**src/rtl/proc_n.sv**
```systemverilog
// proc_n: parametrised multi-cycle processor core with a shared operand bus and a debug read port.
// Optional condition flags (Zf, Cf) are enabled by defining PROC_FLAGS_EN.
module proc_n #(
  parameter int WIDTH = 8,
  parameter int NREGS = 8,
  parameter int RW    = $clog2(NREGS)
) (
  input  logic             clk,
  input  logic             reset,
  input  logic             Run,
  input  logic [2:0]       Fun,
  input  logic [RW-1:0]    Rx,
  input  logic [RW-1:0]    Ry,
  input  logic [WIDTH-1:0] Data,
  output logic             Done,
  output logic             Busy,
  output logic [WIDTH-1:0] BusWires,
  input  logic [RW-1:0]    dbg_sel,
  output logic [WIDTH-1:0] dbg_data
`ifdef PROC_FLAGS_EN
  ,
  output logic             Zf,
  output logic             Cf
`endif
);

  typedef enum logic [1:0] {IDLE, T1, T2, T3} state_t;

  localparam logic [2:0] OP_MVI = 3'd0;
  localparam logic [2:0] OP_ADD = 3'd2;
  localparam logic [2:0] OP_SUB = 3'd3;
  localparam logic [2:0] OP_AND = 3'd4;
  localparam logic [2:0] OP_OR  = 3'd5;
  localparam logic [2:0] OP_XOR = 3'd6;
  localparam logic [2:0] OP_SHL = 3'd7;

  state_t           state, state_next;
  logic [WIDTH-1:0] regs [NREGS];
  logic [WIDTH-1:0] a_reg, g_reg, data_q;
  logic [2:0]       fun_q;
  logic [RW-1:0]    rx_q, ry_q;
  logic [WIDTH:0]   alu_out;
  logic             is_move;

  assign is_move  = (fun_q[2:1] == 2'b00);
  assign dbg_data = regs[dbg_sel];

  always_ff @(posedge clk or negedge reset) begin
    if (!reset) state <= IDLE;
    else        state <= state_next;
  end

  always_comb begin
    state_next = state;
    Busy       = (state != IDLE);
    Done       = 1'b0;
    BusWires   = '0;
    case (state)
      IDLE: if (Run) state_next = T1;
      T1: begin
        if (fun_q == OP_MVI)  BusWires = data_q;
        else if (is_move)     BusWires = regs[ry_q];
        else                  BusWires = regs[rx_q];
        if (is_move) begin
          Done       = 1'b1;
          state_next = IDLE;
        end else begin
          state_next = T2;
        end
      end
      T2: begin
        BusWires   = regs[ry_q];
        state_next = T3;
      end
      T3: begin
        BusWires   = g_reg;
        Done       = 1'b1;
        state_next = IDLE;
      end
      default: state_next = IDLE;
    endcase
  end

  // Bit WIDTH of the ALU result carries the carry, borrow or last shifted-out bit.
  always_comb begin
    alu_out = '0;
    case (fun_q)
      OP_ADD: alu_out = {1'b0, a_reg} + {1'b0, BusWires};
      OP_SUB: alu_out = {1'b0, a_reg} - {1'b0, BusWires};
      OP_AND: alu_out = {1'b0, a_reg & BusWires};
      OP_OR:  alu_out = {1'b0, a_reg | BusWires};
      OP_XOR: alu_out = {1'b0, a_reg ^ BusWires};
      OP_SHL: alu_out = {1'b0, a_reg} << BusWires;
      default: alu_out = '0;
    endcase
  end

`ifndef PROC_FLAGS_EN
  logic unused_carry;
  assign unused_carry = alu_out[WIDTH];
`else
  logic carry_q;
`endif

  always_ff @(posedge clk or negedge reset) begin
    if (!reset) begin
      for (int i = 0; i < NREGS; i++) regs[i] <= '0;
      a_reg  <= '0;
      g_reg  <= '0;
      data_q <= '0;
      fun_q  <= '0;
      rx_q   <= '0;
      ry_q   <= '0;
`ifdef PROC_FLAGS_EN
      carry_q <= 1'b0;
      Zf      <= 1'b0;
      Cf      <= 1'b0;
`endif
    end else begin
      case (state)
        IDLE: if (Run) begin
          fun_q  <= Fun;
          rx_q   <= Rx;
          ry_q   <= Ry;
          data_q <= Data;
        end
        T1: begin
          if (is_move) regs[rx_q] <= BusWires;
          else         a_reg      <= BusWires;
        end
        T2: begin
          g_reg <= alu_out[WIDTH-1:0];
`ifdef PROC_FLAGS_EN
          carry_q <= alu_out[WIDTH];
`endif
        end
        T3: begin
          regs[rx_q] <= g_reg;
`ifdef PROC_FLAGS_EN
          Zf <= (g_reg == '0);
          Cf <= carry_q;
`endif
        end
        default: ;
      endcase
    end
  end

endmodule

```
**config.mk**
```make
export PLATFORM = asap7
export DESIGN_NAME = proc_n
export DESIGN_NICKNAME = d
export VERILOG_FILES = /design/src/rtl/proc_n.sv
export SDC_FILE = /design/constraint.sdc
export NUM_CORES = 1
export LEC_CHECK = 0
export BUFFER_PORTS_ARGS = -buffer_cell BUFx2_ASAP7_75t_R
export CAP_MARGIN = 15
export CORE_MARGIN = 1
export CORE_UTILIZATION = 55
export CORNER = BC
export DETAILED_ROUTE_END_ITERATION = 6
export GPL_TIMING_DRIVEN = 0
export PLACE_DENSITY = 0.79
export SETUP_SLACK_MARGIN = 30.0
export SYNTH_ARGS = -nofsm -noshare
export SYNTH_HDL_FRONTEND = slang
export SYNTH_SLANG_ARGS = --single-unit
```
**constraint.sdc**
```tcl
# times in ps, capacitances in fF
create_clock -name clk -period 640 [get_ports clk]
set_clock_uncertainty 5 [all_clocks]
set_input_delay 128 -clock clk [delete_from_list [all_inputs] [get_ports clk]]
set_output_delay 128 -clock clk [all_outputs]
set_load 10 [all_outputs]
```
==> flow_summary.rst, run 1 <==
.. list-table::
   :header-rows: 1

   * - Metric
     - Value
   * - Root cell of the clock tree
     - BUFx4_ASAP7_75t_R
   * - Max stage delay on crit path
     - 52 ps
   * - Post-CTS Repair Setup Buffers
     - 0
   * - Violation count after the first detailed-routing iteration
     - 322
   * - Class of the tightest hold or removal check
     - reg2reg
   * - Leftover overflow at the end of global routing
     - 0
   * - Actual slew at the worst max-slew pin
     - 98.5 ps
   * - CTS tree
     - built
   * - Main flop type after synthesis
     - DFFASRHQNx1_ASAP7_75t_R
   * - Cell types with the largest area share after synthesis
     - DFFASRHQNx1_ASAP7_75t_R 32%, NAND2x1_ASAP7_75t_R 9.3%, OA21x2_ASAP7_75t_R 8.5%
   * - Port-buffer cells
     - 38
   * - Layout cell share with drive strength beyond 1
     - 0.380
   * - Number of levels in the clock H-tree
     - 3
   * - Fmax
     - 2.06 GHz
   * - Number of global-route vias before repair
     - 8,470
   * - Distinct cell type count after synthesis
     - 51
   * - Overall die area
     - 279 um2
   * - Area of the mapped netlist
     - 119 um2
   * - Crit path max fanout
     - 10
   * - Mean number of vias per cell
     - 8.22
   * - HPWL after detailed placement
     - 2420 um
   * - Max FFs per register
     - 64
   * - Setup TNS after final layout
     - 0 ps
   * - Setup repair after global routing missed its margin
     - false
   * - DR pass1 iterations
     - 6
   * - Worst skew pair latency
     - 53 ps
   * - Share of flip-flops with an asynchronous set or reset after synthesis
     - 1.00
   * - Worst-path cell chain
     - BUFx6f > INVx3 > OR4x1 > BUFx3 > OA22x2 > OA31x2 > AND2x2 > INVx1 > BUFx2 > BUFx2
   * - Number of I/O pins
     - 41
   * - Area of the core
     - 213 um2
   * - Max-slew violation count
     - 0
   * - Number of failing setup endpoints in the final timing report
     - 0
   * - Outcome
     - complete, no violations
   * - Overall track demand over capacity in global routing
     - 0.133
   * - DIE WIDTH
     - 16.7 um
   * - Per-cell routed wire length
     - 2.62 um
   * - Via count
     - 9,822
   * - Commonest non-fill, non-tap cell in the layout
     - NAND2x1_ASAP7_75t_R
   * - CP endpoint kind
     - output pin
   * - Synth-to-Final Area Change
     - 11.0%
   * - Buffer levels on the longest clock path
     - 2
   * - Antenna Violating Nets Remaining
     - 0
   * - Slowest cell on crit path
     - DFFASRHQNx1_ASAP7_75t_R
   * - Synth Register Bits
     - 99
   * - Crit path time final
     - 486 ps
   * - Count of unresolved DRC violations after routing
     - 0
   * - Number of cell rows
     - 54
   * - Hold Fails Final Rpt
     - 0
   * - Number of gates given a new drive strength after cts
     - 0
   * - Critical path buffer and inverter count
     - 6
   * - Number of nets in the layout
     - 1,107
   * - Routed WL
     - 3130 um
   * - Pin count of the biggest net entering global routing
     - 42
   * - Number of clock buffers inserted by TritonCTS
     - 9
   * - Hold bufs inserted after CTS
     - 0
   * - Number of maximum-capacitance constraint violations
     - 0
   * - Global-route wire length before repair
     - 4650 um
   * - Gate Count Post-Synth
     - 933
   * - Die Height
     - 16.7 um
   * - Reg clk slew, reported paths
     - 25 ps
   * - Cell type with the highest aggregate area in the netlist
     - DFFASRHQNx1_ASAP7_75t_R
   * - Fraction of the cycle the final worst path needs
     - 0.759
   * - Number of diodes added for antenna fixing
     - 0
   * - Commonest non-fill, non-tap cells in the layout
     - 126 x NAND2x1_ASAP7_75t_R, 99 x OA21x2_ASAP7_75t_R, 99 x DFFASRHQNx1_ASAP7_75t_R, 99 x TIEHIx1_ASAP7_75t_R, 95 x AO21x1_ASAP7_75t_R
   * - Final-layout worst hold slack
     - 35.8 ps
   * - Yosys warning total
     - 1
   * - Critical path launch point type
     - register
   * - Most flop-heavy register
     - regs
   * - Mean area per synthesized cell
     - 0.127 um2
   * - Starting utilization of the core area
     - 0.556
   * - CP Data Arrival Time
     - 353 ps
   * - Most common cell type on the critical path
     - BUFx2_ASAP7_75t_R
   * - Post-synth top area share
     - 0.316
   * - Routability congestion estimate from global placement
     - 0.651
   * - Number of clock sinks
     - 99
   * - Design Area, Final
     - 132 um2
   * - Sequential fraction of the synthesis area
     - 0.316
   * - Required time at the endpoint of the critical path
     - 507 ps
   * - Kind of critical path
     - reg2out
   * - Cell family contributing the most delay on the critical path
     - buffers and inverters
   * - Relative max-transition margin
     - 0.692
   * - Post-detailed-placement cell area
     - 130 um2
per-layer routing:
| layer | wire length (um) | track usage | vias to the layer above | share of wire |
|---|---|---|---|---|
| M1 | - | - | 3465 | - |
| M2 | 1030 | 0.308 | 5380 | 0.33 |
| M3 | 1600 | 0.285 | 867 | 0.51 |
| M7 | 0 | 0 | - | 0 |
| M6 | 2 | 0 | 0 | 0.00064 |
| M5 | 96 | 0.0312 | 4 | 0.031 |
| M4 | 390 | 0.0204 | 106 | 0.12 |
logic make-up after synthesis:
logic type,synth area share
DFF,0.316
and+or+nand+nor,0.239
buffers and inverters,0.0882
AOI/OAI and AO/OA,0.332
adders and majority gates,0.00565
xor gates and xnor gates,0.0190
other,0.000369
area by class of cell:
type	instances	area, um2
Inverter	80	3.59
Tie cell	99	4.33
Clock inverter	4	0.612
Fill cell	1206	81.6
Tap cell	108	3.15
Buffer	77	6.88
Timing Repair Buffer	40	3.41
Sequential cell	99	37.5
Multi-Input combinational cell	676	70.7
Clock buffer	12	1.56
worst reg2reg max path, stage by stage, from the launching register on:
cell and delay, ps:
DFFASRHQNx1_ASAP7_75t_R 52, BUFx6f_ASAP7_75t_R 21, INVx3_ASAP7_75t_R 14, OR4x1_ASAP7_75t_R 28, BUFx3_ASAP7_75t_R 22, OA22x2_ASAP7_75t_R 23, OA31x2_ASAP7_75t_R 27, AND2x2_ASAP7_75t_R 24
XNOR2x2_ASAP7_75t_R 24, FAx1_ASAP7_75t_R 18, INVx1_ASAP7_75t_R 20, FAx1_ASAP7_75t_R 42, INVx1_ASAP7_75t_R 10, AO32x1_ASAP7_75t_R 23, OA211x2_ASAP7_75t_R 28, OA21x2_ASAP7_75t_R 18
OR3x1_ASAP7_75t_R 22, AOI22x1_ASAP7_75t_R 11
final timing paths:
check | to | slack, ps | startpoint | cells after the start
hold reg to reg | g_reg[5]$_DFFE_PN0P_ | 36 | g_reg[5]$_DFFE_PN0P_ | 1
min in group asynchronous | g_reg[3]$_DFFE_PN0P_ | 80 | reset | 1
max in group asynchronous | regs[23]$_DFFE_PN0P_ | 456 | reset | 3
setup reg to reg | g_reg[5]$_DFFE_PN0P_ | 194 | fun_q[0]$_DFFE_PN0P_ | 17
setup / recovery | BusWires[1] | 154 | fun_q[0]$_DFFE_PN0P_ | 10
hold / removal | g_reg[5]$_DFFE_PN0P_ | 36 | g_reg[5]$_DFFE_PN0P_ | 1
metrics by stage:
step,setup slack [ps],utilization,instances
2_1_floorplan,232,-,1031
3_3_place_gp,205,0.604,1177
3_5_place_dp,206,0.607,1179
4_1_cts,157,0.617,1195
5_1_grt,145,0.617,1195
6_report,154,0.617,1195
cells in the mapped netlist, drive strengths merged, types with 9 or more instances:
| cell type | instances |
|---|---|
| AND3 | 15 |
| NAND2 | 127 |
| AOI21 | 16 |
| NOR2 | 42 |
| OR3 | 42 |
| XNOR2 | 9 |
| OAI22 | 13 |
| OA21 | 99 |
| AO21 | 97 |
| OR4 | 18 |
| AND2 | 31 |
| DFFASRHQN | 99 |
| OA211 | 75 |
| OR2 | 19 |
| BUF | 77 |
| INV | 80 |
Power of run 1 is left out: the tool's default activity adds up to more than one toggle a clock period on the data nets, which glitch-free logic cannot reach.
==> inputs of run 2 (changes only) <==
- ABC_AREA: default -> 1
- clock period: 640 -> 450 ps (I/O delays scaled with it)
==> run 2 against run 1 <==
Compared with the run above:
- global-route usage decreased by 0.33 points
- critical endpoint is now BusWires[6]
- worst setup slack got worse by 120 ps
- flip-flop and latch count unchanged
- first-iteration DRC count decreased by 30%
- final cell count increased by 6.4%
- design area increased by 1.9%
- highest routed layer is now M5
- count of clock-buffer cells in the layout unchanged
- routed wire length decreased by 4.2%
==> flow_summary.rst, run 2 <==
.. list-table::
   :header-rows: 1

   * - Metric
     - Value
   * - Outcome
     - complete, no violations
   * - Actual slew at the worst max-slew pin
     - 90.3 ps (-8.23 ps)
   * - M3 layer usage reported by global route
     - 0.253 (-0.0312)
   * - Kind of critical path
     - reg2out
   * - CP endpoint kind
     - output pin
   * - CTS tree
     - built
   * - Routed WL
     - 2990 um (-4.2%)
   * - Antenna Violating Nets Remaining
     - 0 (unchanged)
   * - Number of levels in the clock H-tree
     - 3 (unchanged)
   * - Leakage
     - 70.5 nW
   * - Yosys warning total
     - 1 (unchanged)
   * - Crit path time final
     - 411 ps
   * - M4 layer wire length in the routed design
     - 504 um (+29%)
   * - Sequential fraction of the synthesis area
     - 0.316 (about the same)
   * - Commonest non-fill, non-tap cells in the layout
     - 216 x AO21x1_ASAP7_75t_R, 169 x NOR2x1_ASAP7_75t_R, 99 x DFFASRHQNx1_ASAP7_75t_R, 99 x TIEHIx1_ASAP7_75t_R, 81 x INVx1_ASAP7_75t_R
   * - Slack of the critical path
     - 38.7 ps (-116 ps)
   * - Required time at the endpoint of the critical path
     - 355 ps (-152 ps)
   * - Number of I/O pins
     - 41 (unchanged)
   * - Filler Cells Inserted
     - 1,180 (-2.2%)
   * - Setup repair after global routing missed its margin
     - true
   * - Worst R2R Setup Slack
     - 42 ps (-152 ps)
   * - Setup slack at placement
     - 6.65 ps (-199 ps)
   * - Gate Count Post-Synth
     - 987 (+5.8%)
   * - Hold bufs inserted after CTS
     - 0 (unchanged)
   * - Cell types with the largest area share after synthesis
     - DFFASRHQNx1_ASAP7_75t_R 32%, AO21x1_ASAP7_75t_R 16%, NOR2x1_ASAP7_75t_R 13%
   * - Mean area per synthesized cell
     - 0.120 um2 (-5.6%)
   * - Fraction of the cycle the final worst path needs
     - 0.914
   * - Hold Fails Final Rpt
     - 0 (unchanged)
   * - Number of clock sinks
     - 99 (unchanged)
   * - Number of diodes added for antenna fixing
     - 0 (unchanged)
   * - Number of cell rows
     - 54 (unchanged)
   * - Area of the mapped netlist
     - 119 um2 (about the same)
   * - M4 demand-to-capacity share in global routing
     - 0.0356 (+0.0152)
   * - Most crowded layer after global routing
     - M2
   * - Most flop-heavy register
     - regs
   * - Distinct cell type count after synthesis
     - 37 (-27%)
   * - Relative max-transition margin
     - 0.718 (+0.0257)
   * - M2 routed wirelength after detailed routing
     - 1020 um (-1.7%)
   * - Synth-to-Final Area Change
     - 13.1%
   * - Setup TNS after final layout
     - 0 ps (unchanged)
   * - Max FFs per register
     - 64 (unchanged)
   * - Cell with the most instances after synthesis
     - AO21x1_ASAP7_75t_R
   * - Class of the tightest hold or removal check
     - reg2reg
   * - Synth Register Bits
     - 99 (unchanged)
   * - Overall track demand over capacity in global routing
     - 0.129 (-0.00331)
   * - Number of global-route vias before repair
     - 8,451 (-0.22%)
   * - Critical path launch point type
     - register
   * - Pin count of the biggest net entering global routing
     - 42 (unchanged)
   * - Max-slew violation count
     - 0 (unchanged)
   * - Commonest non-fill, non-tap cell in the layout
     - AO21x1_ASAP7_75t_R
   * - Leftover overflow at the end of global routing
     - 0 (unchanged)
   * - DIE WIDTH
     - 16.7 um (about the same)
   * - Die Height
     - 16.7 um (about the same)
   * - Number of clock buffers inserted by TritonCTS
     - 9 (unchanged)
   * - Instance count along the most critical hold path
     - 1 (unchanged)
   * - M3 Wirelength
     - 1420 um (-11%)
   * - DR pass1 iterations
     - 4 (-2)
   * - Layout cell share with drive strength beyond 1
     - 0.202 (-0.178)
   * - HPWL after detailed placement
     - 2280 um (-5.5%)
   * - Worst IR drop on VDD
     - 7090 uV
   * - Global-route wire length before repair
     - 4560 um (-1.9%)
   * - Violation count after the first detailed-routing iteration
     - 226 (-30%)
   * - Main flop type after synthesis
     - DFFASRHQNx1_ASAP7_75t_R
   * - Cell type with the highest aggregate area in the netlist
     - DFFASRHQNx1_ASAP7_75t_R
   * - Global-route track usage on M2
     - 0.322 (+0.0144)
   * - Starting utilization of the core area
     - 0.556 (about the same)
   * - Area of the core
     - 213 um2 (unchanged)
   * - Number of failing setup endpoints in the final timing report
     - 0 (unchanged)
   * - Root cell of the clock tree
     - BUFx4_ASAP7_75t_R
   * - Worst skew pair latency
     - 53 ps (about the same)
   * - Launch instance of the worst register-to-register path
     - rx_q[0]$_DFFE_PN0P_
   * - Total power of the final layout
     - 3.31 mW
   * - Port-buffer cells
     - 38 (unchanged)
   * - Reg clk slew, reported paths
     - 22 ps (-3 ps)
   * - Number of maximum-capacitance constraint violations
     - 0 (unchanged)
   * - Post-synth top area share
     - 0.316 (about the same)
   * - Buffer levels on the longest clock path
     - 2 (unchanged)
   * - Sink of the worst hold path
     - g_reg[0]$_DFFE_PN0P_
   * - Worst min-delay path startpoint
     - g_reg[0]$_DFFE_PN0P_
   * - Fmax
     - 2.43 GHz
   * - Overall die area
     - 278 um2 (about the same)
   * - Top post-synthesis cells by count
     - 216 x AO21x1_ASAP7_75t_R, 172 x NOR2x1_ASAP7_75t_R, 99 x DFFASRHQNx1_ASAP7_75t_R
   * - Crit path max fanout
     - 10 (unchanged)
   * - Mean number of vias per cell
     - 7.64 (-7.1%)
   * - CP Data Arrival Time
     - 316 ps (-36 ps)
   * - Via count
     - 9,717 (-1.1%)
   * - Routability congestion estimate from global placement
     - 0.595 (-8.6%)
   * - Count of unresolved DRC violations after routing
     - 0 (unchanged)
   * - Reg-to-Reg End
     - g_reg[7]$_DFFE_PN0P_
   * - Final standard cell utilization of the core
     - 0.629 (+0.0115)
   * - Reg2reg path depth
     - 22 (+5)
   * - Number of nets in the layout
     - 1,184 (+7.0%)
   * - Power density normalized to cell area
     - 24,700 mW/mm2
   * - Per-cell routed wire length
     - 2.35 um (-10%)
   * - Share of flip-flops with an asynchronous set or reset after synthesis
     - 1.00 (unchanged)
run 2: metal layers:
metal / up-vias / part of all wire
M1: 3518 / -
M2: 5217 / 0.34
M3: 920 / 0.47
M4: 62 / 0.17
M5: 0 / 0.019
M6: 0 / 0
M7: - / 0
run 2: kinds of logic (layout without fill, tap and decap cells):
family	count (synthesis)	in the layout	synth area share
AO/OA/AOI/OAI	385	385	0.328
XOR/XNOR	6	6	0.00824
adder cells (fa/ha/maj)	2	2	0.00344
buffers and inverters	159	238	0.0832
flip-flops	99	99	0.316
other	1	99	0.000369
AND/OR/NAND/NOR	335	335	0.260
run 2: worst max path at each step:
stage | from | cells after the start | endpoint | slack, ps
4_1_cts | fun_q[1]$_DFFE_PN0P_ | 11 | BusWires[2] | 29
3_5_place_dp | fun_q[0]$_DFFE_PN0P_ | 20 | g_reg[7]$_DFFE_PN0P_ | 7
5_1_grt | fun_q[1]$_DFFE_PN0P_ | 20 | g_reg[7]$_DFFE_PN0P_ | 27
6_report | ry_q[0]$_DFFE_PN0P_ | 12 | BusWires[6] | 39
3_3_place_gp | fun_q[0]$_DFFE_PN0P_ | 20 | g_reg[7]$_DFFE_PN0P_ | 9
2_1_floorplan | ry_q[1]$_DFFE_PN0P_ | 20 | g_reg[7]$_DFFE_PN0P_ | 38
run 2: cell type report:
cell class                      count  area [um2]  area share
Timing Repair Buffer               63        5.53      0.0412
Clock buffer                       12        1.24     0.00924
Tie cell                           99        4.33      0.0323
Multi-Input combinational cell    728        71.6       0.534
Tap cell                          108        3.15      0.0235
Inverter                           97        4.65      0.0347
Buffer                             62        5.54      0.0413
Clock inverter                      4       0.612     0.00456
Sequential cell                    99        37.5       0.280
run 2: repair_timing:
item	in CTS	in global routing
resized for setup	8	13
setup buffers	9	14
endpoints found under the setup margin	11	9
pin swaps	3	6
run 2: through the flow:
step	cells	hold slack, ps	instance area (um2)
floorplan	1085	31.9	123
finish	1272	33.5	134
global route	1272	34.4	134
CTS	1258	33.8	132
global placement	1231	33.2	129
detailed placement	1233	33.0	129
run 2: critical path, stage by stage, from the launching register on:
cell and delay, ps:
DFFASRHQNx1_ASAP7_75t_R 45, BUFx3_ASAP7_75t_R 21, BUFx4f_ASAP7_75t_R 22, BUFx4f_ASAP7_75t_R 23, AO21x1_ASAP7_75t_R 18, AO21x1_ASAP7_75t_R 15
AND2x2_ASAP7_75t_R 15, AO21x1_ASAP7_75t_R 19, OAI21x1_ASAP7_75t_R 13, INVx1_ASAP7_75t_R 10, OAI21x1_ASAP7_75t_R 14, BUFx6f_ASAP7_75t_R 21
BUFx4f_ASAP7_75t_R 21
run 2: report_power, final:
| part | switching [mW] | total [mW] | internal [mW] |
|---|---|---|---|
| Clock | 0.122 | 0.193 | 0.0711 |
| Sequential | 0.170 | 0.651 | 0.481 |
| Combinational | 1.51 | 2.47 | 0.956 |
| Total | 1.80 | 3.31 | 1.51 |
Note: power is estimated with default switching activity, not from simulation.
==> inputs of run 3 (changes only) <==
- clock period: 450 -> 390 ps (I/O delays scaled with it)
==> run 3 against run 2 <==
Compared with the run above:
- final cell count grew 3.6%
- critical path depth grew 1
- first-iteration DRC count grew 16%
- global-route usage grew 0.52 points
- routed wire length grew 6.3%
- worst hold slack lost 5.0 ps
- count of clock-buffer cells in the layout shrank 1
- critical endpoint is now BusWires[5]
- largest cell class unchanged
==> flow_summary.rst, run 3 (synthesis results as in run 2) <==
.. list-table::
   :header-rows: 1

   * - Metric
     - Value
   * - CP Data Arrival Time
     - 307 ps (-9 ps)
   * - Final standard cell utilization of the core
     - 0.667 (+0.0378)
   * - Fraction of the cycle the final worst path needs
     - 0.999
   * - Number of cell rows
     - 54 (unchanged)
   * - Port-buffer cells
     - 38 (unchanged)
   * - Pin count of the biggest net entering global routing
     - 41 (-2.4%)
   * - Global-route wire length before repair
     - 4730 um (+3.7%)
   * - Outcome
     - complete, no violations
   * - Required time at the endpoint of the critical path
     - 307 ps (-48 ps)
   * - Setup repair after global routing missed its margin
     - true
   * - Design Area, Final
     - 142 um2 (+6.0%)
   * - HPWL after detailed placement
     - 2280 um (-0.27%)
   * - Area of the core
     - 213 um2 (unchanged)
   * - Relative max-transition margin
     - 0.738 (+0.0200)
   * - Leakage
     - 79.7 nW (+13%)
   * - Most flop-heavy register
     - regs
   * - Synth-to-Final Area Change
     - 19.9%
   * - Max-slew violation count
     - 0 (unchanged)
   * - Crit path time final
     - 390 ps
   * - Number of diodes added for antenna fixing
     - 0 (unchanged)
   * - Number of clock sinks
     - 99 (unchanged)
   * - Commonest non-fill, non-tap cell in the layout
     - AO21x1_ASAP7_75t_R
   * - Worst-path cell chain
     - BUFx6f > BUFx12f > BUFx12f > BUFx3 > BUFx4f > NOR2x1 > OA21x2 > OA21x2 > OAI21x1 > NAND3x2 > BUFx3 > BUFx6f > BUFx12f
   * - CP endpoint kind
     - output pin
   * - Starting utilization of the core area
     - 0.556 (unchanged)
   * - Violation count after the first detailed-routing iteration
     - 263 (+16%)
   * - DR pass1 iterations
     - 4 (unchanged)
   * - Critical path launch point type
     - register
   * - Overall track demand over capacity in global routing
     - 0.135 (+0.00525)
   * - Max FFs per register
     - 64 (unchanged)
   * - Count of unresolved DRC violations after routing
     - 0 (unchanged)
   * - Number of levels in the clock H-tree
     - 3 (unchanged)
   * - CTS tree
     - built
   * - Setup TNS after final layout
     - 0 ps (unchanged)
   * - Routed WL
     - 3180 um (+6.3%)
   * - Per-cell routed wire length
     - 2.41 um (+2.6%)
   * - Hold Fails Final Rpt
     - 0 (unchanged)
   * - Kind of critical path
     - reg2out
   * - Worst skew pair latency
     - 51 ps (-2 ps)
   * - Hold bufs inserted after CTS
     - 0 (unchanged)
   * - Number of nets in the layout
     - 1,231 (+4.0%)
   * - Slowest cell on crit path
     - DFFASRHQNx1_ASAP7_75t_R
   * - Antenna Violating Nets Remaining
     - 0 (unchanged)
   * - Worst IR drop on VDD
     - 8010 uV (+13%)
   * - Class of the tightest hold or removal check
     - in2async
   * - Buffer levels on the longest clock path
     - 2 (unchanged)
   * - Commonest non-fill, non-tap cells in the layout
     - 216 x AO21x1_ASAP7_75t_R, 166 x NOR2x1_ASAP7_75t_R, 99 x DFFASRHQNx1_ASAP7_75t_R, 99 x TIEHIx1_ASAP7_75t_R, 77 x INVx1_ASAP7_75t_R
   * - DIE WIDTH
     - 16.7 um (unchanged)
   * - Layout cell share with drive strength beyond 1
     - 0.245 (+0.0427)
   * - Most common cell type on the critical path
     - BUFx12f_ASAP7_75t_R
   * - Startpoint of the worst setup timing path
     - rx_q[0]$_DFFE_PN0P_
   * - Number of failing setup endpoints in the final timing report
     - 0 (unchanged)
   * - Fmax
     - 2.57 GHz
   * - Post-detailed-placement cell area
     - 130 um2 (+0.21%)
   * - Launch instance of the worst register-to-register path
     - rx_q[0]$_DFFE_PN0P_
   * - Number of I/O pins
     - 41 (unchanged)
   * - Reg clk slew, reported paths
     - 23 ps (about the same)
   * - Leftover overflow at the end of global routing
     - 0 (unchanged)
   * - Mean number of vias per cell
     - 7.59 (-0.62%)
   * - Routability congestion estimate from global placement
     - 0.591 (-0.61%)
   * - Power density normalized to cell area
     - 30,000 mW/mm2 (+22%)
   * - Crit path max fanout
     - 6 (-4)
   * - Total power of the final layout
     - 4.27 mW (+29%)
   * - Via count
     - 10,006 (+3.0%)
   * - Actual slew at the worst max-slew pin
     - 83.9 ps (-6.39 ps)
   * - Die Height
     - 16.7 um (unchanged)
   * - Overall die area
     - 278 um2 (unchanged)
   * - Root cell of the clock tree
     - BUFx4_ASAP7_75t_R
   * - Number of clock buffers inserted by TritonCTS
     - 9 (unchanged)
   * - Max stage delay on crit path
     - 50 ps (+5 ps)
   * - Number of maximum-capacitance constraint violations
     - 0 (unchanged)
   * - Number of global-route vias before repair
     - 8,659 (+2.5%)
-- run 3: cell count changes in the layout (fill, tap and decap cells not counted), sizes merged --
cell | before | now
BUF | 137 | 183
CKINVDC | 1 | 0
INV | 100 | 101
-- run 3: per-layer routing --
layer,vias up,track usage,wire length [um]
M7,-,0,0
M6,0,0,0
M5,2,0.0262,65
M4,67,0.0290,504
M3,901,0.270,1560
M2,5425,0.334,1050
M1,3611,-,-
-- run 3: final cells by class --
cell class	instances	area, um2
Clock inverter	4	0.335
Multi-Input combinational cell	728	72.4
Tap cell	108	3.15
Timing Repair Buffer	110	11.5
Inverter	97	4.83
Clock buffer	11	1.06
Sequential cell	99	37.5
Buffer	62	7.14
Tie cell	99	4.33
Fill cell	1098	71.1
-- run 3: stage by stage --
step | setup slack (ps) | hold WS (ps) | cells
after floorplan | -1.94 | 31.9 | 1085
after global placement | -36.1 | 33.3 | 1231
after detailed placement | -37.6 | 33.3 | 1233
after CTS | -1.25 | 30.4 | 1295
after global routing | -8.77 | 29.0 | 1318
final | 0.226 | 28.4 | 1318
-- run 3: worst paths after layout --
kind	to	slack (ps)	depth (start not counted)
max	BusWires[5]	0.2	13
min	regs[48]$_DFFE_PN0P_	28	1
max reg2reg	g_reg[6]$_DFFE_PN0P_	1	23
min reg2reg	g_reg[0]$_DFFE_PN0P_	35	1
max in group asynchronous	data_q[1]$_DFFE_PN0P_	251	3
min in group clk	data_q[7]$_DFFE_PN0P_	31	2
-- run 3: power breakdown --
group | switching [mW] | leakage, nW | total (mW) | internal, mW
clock network | 0.132 | 1.02 | 0.200 | 0.0683
logic | 1.87 | 68.1 | 3.32 | 1.44
registers | 0.199 | 10.6 | 0.753 | 0.555
-- run 3: timing repair --
action,in CTS,in global routing
resized for setup,83,33
cloned,0,1
endpoints found under the setup margin,16,15
setup buffers,47,22
pin swaps,33,28
-- run 3: critical path: cells and delay by family (launching register included) --
family,cells,cell delay (ps)
buffers and inverters,8,123
flip-flops,1,50
AO/OA/AOI/OAI,3,46
AND/OR/NAND/NOR,2,26
